### config.mk
export PLATFORM = ihp-sg13g2
export DESIGN_NAME = apb4_archinfo_fetch
export DESIGN_NICKNAME = d
export VERILOG_FILES = /design/src/rtl/apb4_archinfo_fetch.sv
export SDC_FILE = /design/constraint.sdc
export NUM_CORES = 1
export LEC_CHECK = 0
export ABC_CLOCK_PERIOD_IN_PS = 3900
export BUFFER_PORTS_ARGS = -buffer_cell sg13g2_buf_2
export CAP_MARGIN = 20
export CORE_MARGIN = 20
export CORE_UTILIZATION = 55
export CTS_CLUSTER_DIAMETER = 60
export DETAILED_ROUTE_END_ITERATION = 10
export PLACE_DENSITY_LB_ADDON = 0.12
export SETUP_SLACK_MARGIN = 0.05
export SYNTH_ARGS = -nofsm -noshare
export SYNTH_HDL_FRONTEND = slang
export SYNTH_SLANG_ARGS = --single-unit
### constraint.sdc
create_clock -name hclk -period 3.9 [get_ports hclk]
set_clock_uncertainty 0.1 [all_clocks]
set_input_delay 0.78 -clock hclk [delete_from_list [all_inputs] [get_ports hclk]]
set_output_delay 0.78 -clock hclk [all_outputs]
set_load 0.02 [all_outputs]
### src/rtl/apb4_archinfo_fetch.sv
// APB4 read-only master that fetches the SYS/IDL/IDH architecture-information words
// after reset and on each start request, and holds them with decoded fields and status.
module apb4_archinfo_fetch #(
  parameter logic [31:0] BASE_ADDR  = 32'h0000_0000,
  parameter int unsigned TIMEOUT    = 255,
  parameter bit          AUTO_START = 1'b1
) (
  input  logic        hclk,
  input  logic        hresetn,
  input  logic        start_i,
  output logic [31:0] paddr,
  output logic [2:0]  pprot,
  output logic        psel,
  output logic        penable,
  output logic        pwrite,
  output logic [31:0] pwdata,
  output logic [3:0]  pstrb,
  input  logic        pready,
  input  logic [31:0] prdata,
  input  logic        pslverr,
  output logic        busy_o,
  output logic        valid_o,
  output logic        err_o,
  output logic [1:0]  err_idx_o,
  output logic [31:0] sys_o,
  output logic [31:0] idl_o,
  output logic [31:0] idh_o,
  output logic [11:0] clk_freq_o,
  output logic [7:0]  sram_size_o
);

  localparam int unsigned CntW = (TIMEOUT > 0) ? $clog2(TIMEOUT + 1) : 1;
  localparam logic [CntW-1:0] CntLast = CntW'((TIMEOUT == 0) ? 0 : TIMEOUT - 1);

  localparam logic [2:0] StIdle   = 3'd0;
  localparam logic [2:0] StSetup  = 3'd1;
  localparam logic [2:0] StAccess = 3'd2;
  localparam logic [2:0] StDone   = 3'd3;
  localparam logic [2:0] StErr    = 3'd4;

  logic [2:0]      state_q, state_d;
  logic [1:0]      idx_q, idx_d;
  logic [CntW-1:0] cnt_q, cnt_d;
  logic            first_q;
  logic            valid_q, valid_d;
  logic            err_q, err_d;
  logic [1:0]      err_idx_q, err_idx_d;
  logic [31:0]     sys_q, sys_d, idl_q, idl_d, idh_q, idh_d;
  logic [31:0]     paddr_q, paddr_d;
  logic            start_req;
  logic            timeout_hit;

  // first_q marks the first cycle out of reset for the automatic fetch
  assign start_req   = start_i || (AUTO_START && first_q);
  assign timeout_hit = (TIMEOUT != 0) && (cnt_q == CntLast);

  always_comb begin
    state_d   = state_q;
    idx_d     = idx_q;
    cnt_d     = cnt_q;
    valid_d   = valid_q;
    err_d     = err_q;
    err_idx_d = err_idx_q;
    sys_d     = sys_q;
    idl_d     = idl_q;
    idh_d     = idh_q;
    case (state_q)
      StIdle, StDone, StErr: begin
        if (start_req) begin
          state_d   = StSetup;
          idx_d     = 2'd0;
          valid_d   = 1'b0;
          err_d     = 1'b0;
          err_idx_d = 2'd0;
        end
      end
      StSetup: begin
        state_d = StAccess;
        cnt_d   = '0;
      end
      StAccess: begin
        if (pready) begin
          if (pslverr) begin
            state_d   = StErr;
            err_d     = 1'b1;
            err_idx_d = idx_q;
          end else begin
            case (idx_q)
              2'd0:    sys_d = prdata;
              2'd1:    idl_d = prdata;
              default: idh_d = prdata;
            endcase
            if (idx_q == 2'd2) begin
              state_d = StDone;
              valid_d = 1'b1;
            end else begin
              state_d = StSetup;
              idx_d   = idx_q + 2'd1;
            end
          end
        end else if (timeout_hit) begin
          state_d   = StErr;
          err_d     = 1'b1;
          err_idx_d = idx_q;
        end else begin
          cnt_d = cnt_q + CntW'(1);
        end
      end
      default: state_d = StIdle;
    endcase
    paddr_d = BASE_ADDR + {28'h0, idx_d, 2'b00};
  end

  always_ff @(posedge hclk) begin
    if (!hresetn) begin
      state_q   <= StIdle;
      idx_q     <= 2'd0;
      cnt_q     <= '0;
      first_q   <= 1'b1;
      valid_q   <= 1'b0;
      err_q     <= 1'b0;
      err_idx_q <= 2'd0;
      sys_q     <= 32'h0;
      idl_q     <= 32'h0;
      idh_q     <= 32'h0;
      paddr_q   <= BASE_ADDR;
    end else begin
      state_q   <= state_d;
      idx_q     <= idx_d;
      cnt_q     <= cnt_d;
      first_q   <= 1'b0;
      valid_q   <= valid_d;
      err_q     <= err_d;
      err_idx_q <= err_idx_d;
      sys_q     <= sys_d;
      idl_q     <= idl_d;
      idh_q     <= idh_d;
      paddr_q   <= paddr_d;
    end
  end

  assign psel        = (state_q == StSetup) || (state_q == StAccess);
  assign penable     = (state_q == StAccess);
  assign busy_o      = psel;
  assign paddr       = paddr_q;
  assign pprot       = 3'b000;
  assign pwrite      = 1'b0;
  assign pwdata      = 32'h0;
  assign pstrb       = 4'h0;
  assign valid_o     = valid_q;
  assign err_o       = err_q;
  assign err_idx_o   = err_idx_q;
  assign sys_o       = sys_q;
  assign idl_o       = idl_q;
  assign idh_o       = idh_q;
  assign clk_freq_o  = sys_q[19:8];
  assign sram_size_o = sys_q[7:0];

endmodule

======== Word level (Yosys, flattened, before mapping) ========
Index checks and enable logic that the tools add are counted.
storage, ports and cells
  memories kept ........................... 0
  bits in writable memories ............... 0
  bits in read-only memories .............. 0
  output and inout bits ................... 195
  latch bits .............................. 0
  word-level logic and storage cells ...... 74
  register bits after elaboration ......... 144
  input port bits ......................... 37
cells by class
  reductions and logical operators ........ 15
  $add $sub $neg .......................... 2
  bitwise operators ....................... 2
  $mul .................................... 0
  eq/ne operators ......................... 15
  div/mod/pow operators ................... 0
  $lt $le $gt $ge ......................... 0
  shifts and indexed selects .............. 0
  muxes and demuxes ....................... 29
operators by type and width
  cell                                                                    number
  2-bit two-way mux                                                       9
  8-bit two-way mux                                                       2
  8-bit one-hot mux with 2 select lines                                   1
  4-bit AND reduction                                                     4
  3-bit two-way mux                                                       4
  3-bit one-hot mux with 3 select lines                                   1
  8-bit by 1-bit adder with 8-bit output (second input constant)          1
  8-bit equality test (second input constant)                             1
  1-bit two-way mux                                                       8
  2-bit != test (second input constant)                                   4
  2-bit one-hot mux with 2 select lines                                   2
  3-bit by 2-bit equality test with 1-bit output (second input constant)  2
  5-bit AND reduction                                                     1
  2-bit by 1-bit != test with 1-bit output (second input constant)        2
  1-bit one-hot mux with 2 select lines                                   2
  2-bit nonzero test                                                      2
  3-bit by 1-bit equality test with 1-bit output (second input constant)  1
  3-bit equality test (second input constant)                             1
  3-bit logical NOT                                                       1
  3-bit by 1-bit != test with 1-bit output (second input constant)        1
  3-bit by 2-bit != test with 1-bit output (second input constant)        1
  3-bit AND reduction                                                     1
  3-bit OR reduction                                                      1
  2-bit by 1-bit adder with 2-bit output (second input constant)          1
  7 further kinds                                                         9

======== Longest topological paths before layout ========
Gate-level depths: netlist (run 1).
  depth after elaboration ................. 5
  mapped depth ............................ 8
  mapped depth without buffers ............ 6

======== Worst setup path before layout (run 1) ========
Ideal clock, no wire load.
  path kind ............................... input -> register
  from .................................... input pslverr
  to ...................................... register idl_q[4], in the netlist idl_o[4]
  stages .................................. 8
  data required time ...................... 3.683 ns
  data arrival time ....................... 1.566 ns
  slack ................................... 2.117 ns
  path buffers ............................ 3
  path through ............................ nand2b_1 nor3_2 buf_4 nand3b_1 buf_4 buf_8 mux2_1 and2_1
between the ends
  word-level cells in the longest chain between the ends .. 2
ends and longest elaborated chain
  element                        line  text
  start: declaration             20    input logic pslverr,
  1-bit NOT (no line)            --
  4-bit AND reduction (no line)  --
  end signal: assignment         136   idl_q <= idl_d;
  end: declaration               48    logic [31:0] sys_q, sys_d, idl_q, idl_d, idh_q, idh_d;
No other way between the ends.
A chain may end at the register's enable or synchronous reset.

======== Worst setup path in the final report (run 1) ========
  from .................................... input pslverr
  to ...................................... register idl_q[18], in the netlist idl_o[18]
Same word-level chain as after synthesis.

==> results.sh, run 1 <==
export IMPL_number_of_max_fanout_violations_in_the_final_report=1
export IMPL_critical_path_arrival_ns=2.36
export IMPL_drc_errors=0
export IMPL_antenna_found_initial=0
export IMPL_numCtsBuffers=49
export IMPL_post_synth_cell_area_avg_um2=17.95
export IMPL_taps=0
export IMPL_totalNegativeSetupSlack_ns=0
export IMPL_n_antenna_cell=0
export IMPL_finalSetupViolCount=0
export IMPL_criticalPathCategory="primary input to flop"
export IMPL_critical_path_required_ns=4.11
export IMPL_placementRows=35
export IMPL_p_total_mw=2.834
export IMPL_drv_cap=0
export IMPL_layout_cells_most_common_list="sg13g2_buf_2, sg13g2_dfrbpq_1, sg13g2_tiehi"
export IMPL_clock_sinks=114
export IMPL_detailroute_via_count=4296
export IMPL_routed_wire_length_per_instance_um=26.22
export IMPL_postSynthRegisterBits=114
export IMPL_placeableCoreArea_um2=17970
export IMPL_most_frequent_standard_cell_in_the_layout_excluding_fill_and_tap_cells="sg13g2_buf_2"
export IMPL_number_of_warning_messages_in_the_yosys_log=1
export IMPL_post_route_cells_drive_above_1_share_pct=24.72
export IMPL_ys_flop_type="sg13g2_dfrbpq_1"
export IMPL_die_width_um=176.2
export IMPL_synth_distinct_cells=34
export IMPL_post_cts_hold_buffer_count=0
export IMPL_place_gp_congestion=0.5757
export IMPL_synth_cell_area_um2=10200
export IMPL_syn_instance_count=568
export IMPL_worstMarginPinSlew_ns=0.5171
export IMPL_clk_path_buf_depth=3
export IMPL_dpl_instance_area_um2=12160
export IMPL_stdcell_count=882
export IMPL_pin_count_of_the_biggest_net_entering_global_routing=17
export IMPL_p_per_area_nw_per_um2=216.5
export IMPL_worstHoldPathType="flop to flop"
export IMPL_max_slew_margin_rel_pct=79.38
export IMPL_slew_violations=0
export IMPL_fill_cells=848
export IMPL_cts_resized=0
export IMPL_ff_latch_area_um2=5585
export IMPL_failed_checks="fanout limit"
export IMPL_grt_first_pass_wirelength_mm=34.34
export IMPL_vias_in_the_first_global_route=4504
export IMPL_layout_nets=907
export IMPL_grt_remaining_overflow=0
export IMPL_htreeDepth=5
export IMPL_num_io_pins=232
export IMPL_die_extent_in_y_um=176.2
export IMPL_drt_pass1_iter_count=4
export IMPL_final_period_utilization_pct=55.16
export IMPL_outcome="finished, violations left"
export IMPL_initial_utilization_pct=56.74
export IMPL_clk_latency_ns=0.42
export IMPL_critical_path_max_fanout=8
export IMPL_ir_worst_vdd_mv=4.558
export IMPL_grt_setup_unrepaired="no"
export IMPL_port_buffers=161
export IMPL_place_detailed_instances=819
export IMPL_layout_cell_area_non_filler_um2=13090
export IMPL_cts_setup_buffers=0
export IMPL_fp_dieArea_um2=31030
export IMPL_post_route_min_period_ns=2.151
export IMPL_grt_util_all_layers_pct=9.897
export IMPL_vias_per_cell=4.871
export IMPL_worst_setup_path_start_kind="primary input"
export IMPL_clk_transition_reported_paths_ns=0.04
export IMPL_detailed_place_hpwl_mm=18.69
export IMPL_wl_final_mm=23.12
export IMPL_multi_input_logic_area_um2=3458
export IMPL_timing_final_hold_violations=0
export IMPL_fmax_mhz=464.8
export IMPL_initialDrtViolationCount=256
export IMPL_tritoncts="done"
export IMPL_cts_root_buffer_cell="sg13g2_buf_4"
export IMPL_antenna_violating_nets_post_route=0
export IMPL_setup_worst_path_end_class="flop"
export IMPL_leakage_nw=377.3
export IMPL_synth_seq_area_share_pct=54.77
export IMPL_syn2layout_area_growth_pct=28.36
export IMPL_utilization_pct=72.83
-- critical path, cell delays in order --
cell	delay [ns]
sg13g2_buf_2	0.06
sg13g2_nand2b_1	0.12
sg13g2_nor3_2	0.25
sg13g2_nand3b_1	0.46
sg13g2_buf_4	0.22
sg13g2_buf_1	0.20
sg13g2_mux2_1	0.18
sg13g2_and2_1	0.08
-- Yosys cell counts, types with 4 or more instances --
master           count  area [µm²]
sg13g2_nand2b_1      4       36.29
sg13g2_a21oi_1      44       399.2
sg13g2_buf_1       117       849.1
sg13g2_nand2_1      40       290.3
sg13g2_nand3_1      36       326.6
sg13g2_inv_1         5       27.22
sg13g2_dfrbpq_1    114        5585
sg13g2_o21ai_1       9       81.65
sg13g2_nand4_1       8       87.09
sg13g2_nor2_1       12       87.09
sg13g2_nor3_1        4       36.29
sg13g2_buf_8         8       188.7
sg13g2_mux2_1       65        1179
sg13g2_buf_4         4       58.06
sg13g2_and2_1       71       644.1
-- area by class of cell --
class,instances,share of cell area [%]
tie cells,184,10.20
flip-flops and latches,114,42.67
multi-input cells,316,26.42
clock buffers,49,6.543
repair buffers,199,13.32
inverters,6,0.2634
clock inverters,14,0.5822
-- logic make-up after synthesis --
| group | after synthesis | share of synthesized area (%) |
|---|---|---|
| compound gates | 57 | 5.177 |
| xor+xnor | 3 | 0.4270 |
| buf+inv | 136 | 11.17 |
| flops | 114 | 54.77 |
| mux | 65 | 11.57 |
| other cells | 2 | 0.1423 |
| simple gates | 191 | 16.74 |
-- metrics by stage --
step / hold slack (ns) / setup slack, ns
after floorplan: 0.1814 / 2.117
after global placement: 0.1861 / 1.366
after detailed placement: 0.1932 / 1.305
after CTS: 0.2074 / 1.728
after global routing: 0.2210 / 1.609
final: 0.2019 / 1.749
-- registers in the layout, indices dropped and copies added, names as in the netlist --
| signal | cells |
|---|---|
| err_o | 1 |
| idh_o | 32 |
| state_q | 3 |
| sys_o | 32 |
| cnt_q | 8 |
| paddr | 2 |
| first_q | 1 |
| valid_o | 1 |
| idl_o | 32 |
| err_idx_o | 2 |
-- routing by layer --
| metal | vias up | global-route usage (%) | wire length (µm) |
|---|---|---|---|
| Metal4 | 2 | 0.1174 | 367 |
| Metal5 | - | 0 | 1 |
| Metal1 | 2327 | - | - |
| Metal2 | 1915 | 26.16 | 12910 |
| Metal3 | 52 | 14.71 | 9849 |
-- where the power goes --
part / total [mW] / internal [mW] / switching, mW
Sequential: 1.62 / 1.61 / 0.0141
Combinational: 0.222 / 0.0739 / 0.148
Clock: 0.989 / 0.619 / 0.370
Total: 2.83 / 2.30 / 0.532
-- final timing paths --
check	start	endpoint	slack, ns	cells past startpoint
worst max-delay path	pslverr	idl_o[18]$_SDFFE_PN0P_	1.75	8
worst min-delay path	idh_o[31]$_SDFFE_PN0P_	idh_o[31]$_SDFFE_PN0P_	0.20	2
worst max register to register	state_q[2]$_SDFFE_PN0P_	idl_o[18]$_SDFFE_PN0P_	1.93	7
worst min register to register	idh_o[31]$_SDFFE_PN0P_	idh_o[31]$_SDFFE_PN0P_	0.20	2
No activity file was read; power rests on OpenSTA's default activity.
==> inputs of run 2 (changes only) <==
- ABC_CLOCK_PERIOD_IN_PS: 3900 -> 2100
- CORE_UTILIZATION: 55 -> 51
- clock period: 3.9 -> 2.1 ns (I/O delays scaled with it)
==> run 2 against run 1 <==
  * The flow still finishes with violations (fanout limit)
  * Die area up 6.0%
  * Routed wire length shrank 0.35%
  * Sequential power up 86%
  * Clock power rose to 3.2 times the previous value
  * Total power is 130% higher
  * Combinational power is 87% higher
  * Sequential share of layout area decreased by 2.2 points
  * Critical path type is now flop to output pin
==> results.sh, run 2 (synthesis gave the netlist of run 1 again) <==
export IMPL_hold_end="idh_o[15]$_SDFFE_PN0P_"
export IMPL_grt_setup_unrepaired="no"
export IMPL_sequentialPowerShare_pct=45.9
export IMPL_worst_setup_path_start_kind="flop"
export IMPL_die_extent_in_y_um=181.4
export IMPL_pwr_share_clk_pct=47.8
export IMPL_pwr_share_comb_pct=6.3
export IMPL_fp_dieArea_um2=32910
export IMPL_num_io_pins=232
export IMPL_critical_path_slowest_cell="sg13g2_dfrbpq_1"
export IMPL_grt_remaining_overflow=0
export IMPL_syn2layout_area_growth_pct=35.43
export IMPL_setup_slack_of_the_worst_register_to_register_path_ns=0.50
export IMPL_die_width_um=181.4
export IMPL_drv_cap=0
export IMPL_sw_frac_of_total_pct=17.84
export IMPL_numCtsBuffers=49
export IMPL_most_frequent_standard_cell_in_the_layout_excluding_fill_and_tap_cells="sg13g2_buf_2"
export IMPL_placeableCoreArea_um2=19200
export IMPL_detailroute_via_count=4360
export IMPL_grt_util_all_layers_pct=9.291
export IMPL_worstHoldPathType="primary input to flop"
export IMPL_clk_transition_reported_paths_ns=0.02
export IMPL_pin_count_of_the_biggest_net_entering_global_routing=17
export IMPL_p_sw_mw=1.174
export IMPL_vias_in_the_first_global_route=4614
export IMPL_antenna_found_initial=0
export IMPL_n_antenna_cell=0
export IMPL_vias_per_cell=4.910
export IMPL_place_detailed_instances=825
export IMPL_drc_errors=0
export IMPL_place_gp_congestion=0.5735
export IMPL_timing_final_hold_violations=0
export IMPL_p_per_area_nw_per_um2=476.7
export IMPL_number_of_max_fanout_violations_in_the_final_report=1
export IMPL_failed_checks="fanout limit"
export IMPL_post_route_min_period_ns=1.691
export IMPL_ff_latch_area_um2=5585
export IMPL_critical_path_required_ns=1.58
export IMPL_r2r_worst_path_cells=6
export IMPL_criticalPathCategory="flop to output pin"
export IMPL_clk_path_buf_depth=3
export IMPL_min_from="prdata[15]"
export IMPL_layout_cells_most_common_list="sg13g2_buf_2, sg13g2_dfrbpq_1, sg13g2_tiehi"
export IMPL_fmax_mhz=591.4
export IMPL_totalNegativeSetupSlack_ns=0
export IMPL_final_period_utilization_pct=80.52
export IMPL_grt_first_pass_wirelength_mm=34.26
export IMPL_worstMarginPinSlew_ns=0.4087
export IMPL_multi_input_logic_area_um2=3458
export IMPL_taps=0
export IMPL_p_total_mw=6.583
export IMPL_routed_wire_length_per_instance_um=25.95
export IMPL_finalSetupViolCount=0
export IMPL_post_route_cells_drive_above_1_share_pct=25.34
export IMPL_tritoncts="done"
export IMPL_placementRows=36
export IMPL_hold_path_depth=3
export IMPL_clock_sinks=114
export IMPL_setup_worst_path_end_class="output pin"
export IMPL_max_slew_margin_rel_pct=83.70
export IMPL_detailed_place_hpwl_mm=18.26
export IMPL_leakage_nw=432.4
export IMPL_ir_worst_vdd_mv=5.860
export IMPL_reg_to_reg_critical_path_endpoint="sys_o[25]$_SDFFE_PN0P_"
export IMPL_initialDrtViolationCount=188
export IMPL_cts_resized=0
export IMPL_drt_pass1_iter_count=4
export IMPL_cts_setup_buffers=0
export IMPL_cts_root_buffer_cell="sg13g2_buf_8"
export IMPL_clk_latency_ns=0.36
export IMPL_stdcell_count=888
export IMPL_wl_final_mm=23.04
export IMPL_post_cts_hold_buffer_count=0
export IMPL_initial_utilization_pct=53.10
export IMPL_layout_nets=913
export IMPL_slew_violations=0
export IMPL_cp_slowest_stage_delay_ns=0.25
export IMPL_htreeDepth=5
export IMPL_list_of_cells_traversed_by_the_critical_path="nor2b_2 > nand2_2 > inv_2 > or2_1 > buf_2"
export IMPL_port_buffers=161
export IMPL_critical_path_max_fanout=6
export IMPL_power_report_internal_total_mw=5.408
export IMPL_fill_cells=889
export IMPL_critical_path_arrival_ns=1.17
export IMPL_outcome="finished, violations left"
export IMPL_critical_path_reg2reg_startpoint="state_q[1]$_SDFFE_PN0P_"
export IMPL_antenna_violating_nets_post_route=0
[run 2: power groups by stage]
stage,logic [mW],clock network (mW),registers (mW)
after floorplan,0.320,0,3.04
after global placement,0.395,0,3.04
after global routing,0.455,3.30,3.03
final,0.416,3.14,3.02
after detailed placement,0.398,0,3.05
after CTS,0.402,3.17,3.02
[run 2: layer usage]
layer	part of all wire [%]	vias to the layer above	wire, µm	GRT usage, %
Metal5	0	-	0	0
Metal4	1.6	0	364	0.2169
Metal3	42	59	9680	13.93
Metal2	56	1966	13000	24.26
Metal1	-	2335	-	-
[run 2: through the flow]
step | instance area (µm²) | hold slack, ns | utilization (%) | setup WS, ns
3_5_place_dp | 12230 | 0.1909 | 63.68 | 0.3096
2_1_floorplan | 11520 | 0.1814 | - | 0.6774
4_1_cts | 13810 | 0.1342 | 71.91 | 0.4011
6_report | 13810 | 0.1509 | 71.91 | 0.4091
5_1_grt | 13810 | 0.1379 | 71.91 | 0.3209
3_3_place_gp | 12230 | 0.1864 | 63.68 | 0.3564
[run 2: final cells by class]
cell class                 count  share of cell area (%)
tie                          184                   9.670
clock inverter                14                  0.5518
inverter                       6                  0.2496
clock buffer                  49                   10.89
timing repair buffer         205                   13.15
sequential                   114                   40.44
multi-input combinational    316                   25.04
[run 2: worst max-delay path: cells and delay by family, from the launching register on]
family / cells / cell delay [ns]
buffers and inverters: 2 / 0.18
DFF: 1 / 0.25
and+or+nand+nor: 3 / 0.38
[run 2: worst max-delay path by stage]
stage	from	endpoint	slack, ns	cells after the start
finish	state_q[1]$_SDFFE_PN0P_	busy_o	0.41	5
global route	state_q[1]$_SDFFE_PN0P_	busy_o	0.32	5
CTS	state_q[1]$_SDFFE_PN0P_	busy_o	0.40	5
detailed placement	pready	idl_o[8]$_SDFFE_PN0P_	0.31	8
global placement	pslverr	idl_o[2]$_SDFFE_PN0P_	0.36	8
floorplan	pslverr	idl_o[4]$_SDFFE_PN0P_	0.68	8
==> inputs of run 3 (changes only) <==
- ABC_CLOCK_PERIOD_IN_PS: 2100 -> 1700
- clock period: 2.1 -> 1.7 ns (I/O delays scaled with it)
==> run 3 against run 2 <==
  * Die area did not move
  * Sequential power is 24% higher
  * Combinational power increased by 24%
  * Global-route usage decreased by 0.077 points
  * Critical path type unchanged
  * The run still ends with fanout limit unresolved
  * Critical endpoint unchanged
  * Clock power is 24% higher
  * Worst setup slack got worse by 0.29 ns
  * Utilization grew 0.22 points
  * Via count fell by 1.0%
==> results.sh, run 3 (synthesis gave the netlist of run 1 again) <==
export IMPL_leakage_nw=437.7
export IMPL_p_per_area_nw_per_um2=587.8
export IMPL_antenna_violating_nets_post_route=0
export IMPL_die_extent_in_y_um=181.4
export IMPL_die_width_um=181.4
export IMPL_fmax_mhz=634.4
export IMPL_placeableCoreArea_um2=19200
export IMPL_failed_checks="fanout limit"
export IMPL_detailed_place_hpwl_mm=18.27
export IMPL_finalSetupViolCount=0
export IMPL_wl_final_mm=23.01
export IMPL_clk_latency_ns=0.36
export IMPL_clk_transition_reported_paths_ns=0.02
export IMPL_ir_worst_vdd_mv=8.014
export IMPL_grt_setup_unrepaired="no"
export IMPL_timing_final_hold_violations=0
export IMPL_numCtsBuffers=49
export IMPL_port_buffers=161
export IMPL_taps=0
export IMPL_cts_root_buffer_cell="sg13g2_buf_8"
export IMPL_detailroute_via_count=4316
export IMPL_grt_util_all_layers_pct=9.214
export IMPL_clock_sinks=114
export IMPL_critical_path_required_ns=1.26
export IMPL_initialDrtViolationCount=146
export IMPL_criticalPathCategory="flop to output pin"
export IMPL_place_gp_congestion=0.5775
export IMPL_outcome="finished, violations left"
export IMPL_antenna_found_initial=0
export IMPL_worstHoldPathType="primary input to flop"
export IMPL_htreeDepth=5
export IMPL_number_of_max_fanout_violations_in_the_final_report=1
export IMPL_clk_path_buf_depth=3
export IMPL_pin_count_of_the_biggest_net_entering_global_routing=17
export IMPL_max_slew_margin_rel_pct=90.02
export IMPL_grt_first_pass_wirelength_mm=34.16
export IMPL_totalNegativeSetupSlack_ns=0
export IMPL_most_frequent_standard_cell_in_the_layout_excluding_fill_and_tap_cells="sg13g2_buf_2"
export IMPL_drc_errors=0
export IMPL_syn2layout_area_growth_pct=35.84
export IMPL_initial_utilization_pct=53.10
export IMPL_setup_worst_path_end_class="output pin"
export IMPL_drt_pass1_iter_count=6
export IMPL_slew_violations=0
export IMPL_preCtsSetupSlack_ns=0.06228
export IMPL_drv_cap=0
export IMPL_vias_in_the_first_global_route=4640
export IMPL_worst_setup_path_start_kind="flop"
export IMPL_critical_path_arrival_ns=1.14
export IMPL_tritoncts="done"
export IMPL_fp_dieArea_um2=32910
export IMPL_worstMarginPinSlew_ns=0.2503
export IMPL_post_route_cells_drive_above_1_share_pct=25.81
export IMPL_layout_cells_most_common_list="sg13g2_buf_2, sg13g2_tiehi, sg13g2_dfrbpq_1"
export IMPL_num_io_pins=232
export IMPL_fin_ws_ns=0.1237
export IMPL_final_period_utilization_pct=92.72
export IMPL_grt_remaining_overflow=0
export IMPL_critical_path_max_fanout=8
export IMPL_placementRows=36
export IMPL_n_antenna_cell=0
export IMPL_routed_wire_length_per_instance_um=25.82
export IMPL_layout_nets=916
export IMPL_vias_per_cell=4.844
export IMPL_post_route_min_period_ns=1.576
run 3: what timing repair did:
item / in CTS / in global routing
hold buffers: 0 / 0
setup endpoints to repair: 0 / 2
resized for setup: 0 / 1
setup buffers: 0 / 1
run 3: worst max-delay path, cell delays in order, from the launching register on:
cell,delay (ns)
sg13g2_dfrbpq_1,0.27
sg13g2_nand2b_1,0.11
sg13g2_nor2_1,0.16
sg13g2_or2_1,0.13
sg13g2_buf_2,0.11
run 3: worst paths after layout:
| check | cells after the start | to | from | slack, ns |
|---|---|---|---|---|
| max reg2reg | 7 | idh_o[28]$_SDFFE_PN0P_ | state_q[2]$_SDFFE_PN0P_ | 0.20 |
| max | 4 | busy_o | state_q[0]$_SDFFE_PN0P_ | 0.12 |
| min reg2reg | 2 | idh_o[13]$_SDFFE_PN0P_ | idh_o[13]$_SDFFE_PN0P_ | 0.20 |
| min | 3 | idh_o[21]$_SDFFE_PN0P_ | prdata[21] | 0.07 |
run 3: metrics by stage:
step	cells	utilization, %	hold WS (ns)	power [mW]	instance area [µm²]
final	891	72.13	0.07397	8.142	13850
after global routing	891	72.13	0.05836	8.392	13850
after CTS	890	72.08	0.05499	8.164	13840
after detailed placement	827	63.85	0.1917	4.256	12260
after global placement	827	63.85	0.1875	4.250	12260
after floorplan	750	-	0.1814	4.156	11520
run 3: area by class of cell:
type | instances | area (µm²)
Timing Repair Buffer | 208 | 1856
Inverter | 6 | 34.47
Fill cell | 866 | 5352
Clock buffer | 49 | 1504
Clock inverter | 14 | 76.20
Sequential cell | 114 | 5587
Tie cell | 184 | 1335
Multi-Input combinational cell | 316 | 3458
run 3: per-layer routing:
metal	wire (µm)	share of wire, %	vias to the layer above	global-route usage, %
Metal5	0	0	-	0
Metal4	373	1.6	0	0.09492
Metal3	9874	43	61	14.42
Metal2	12760	55	1912	23.39
Metal1	-	-	2343	-
run 3: power by group:
part	total (mW)	switching [mW]	internal (mW)
logic	0.515	0.339	0.176
clock network	3.89	1.09	2.81
registers	3.73	0.0330	3.70
total	8.14	1.46	6.68
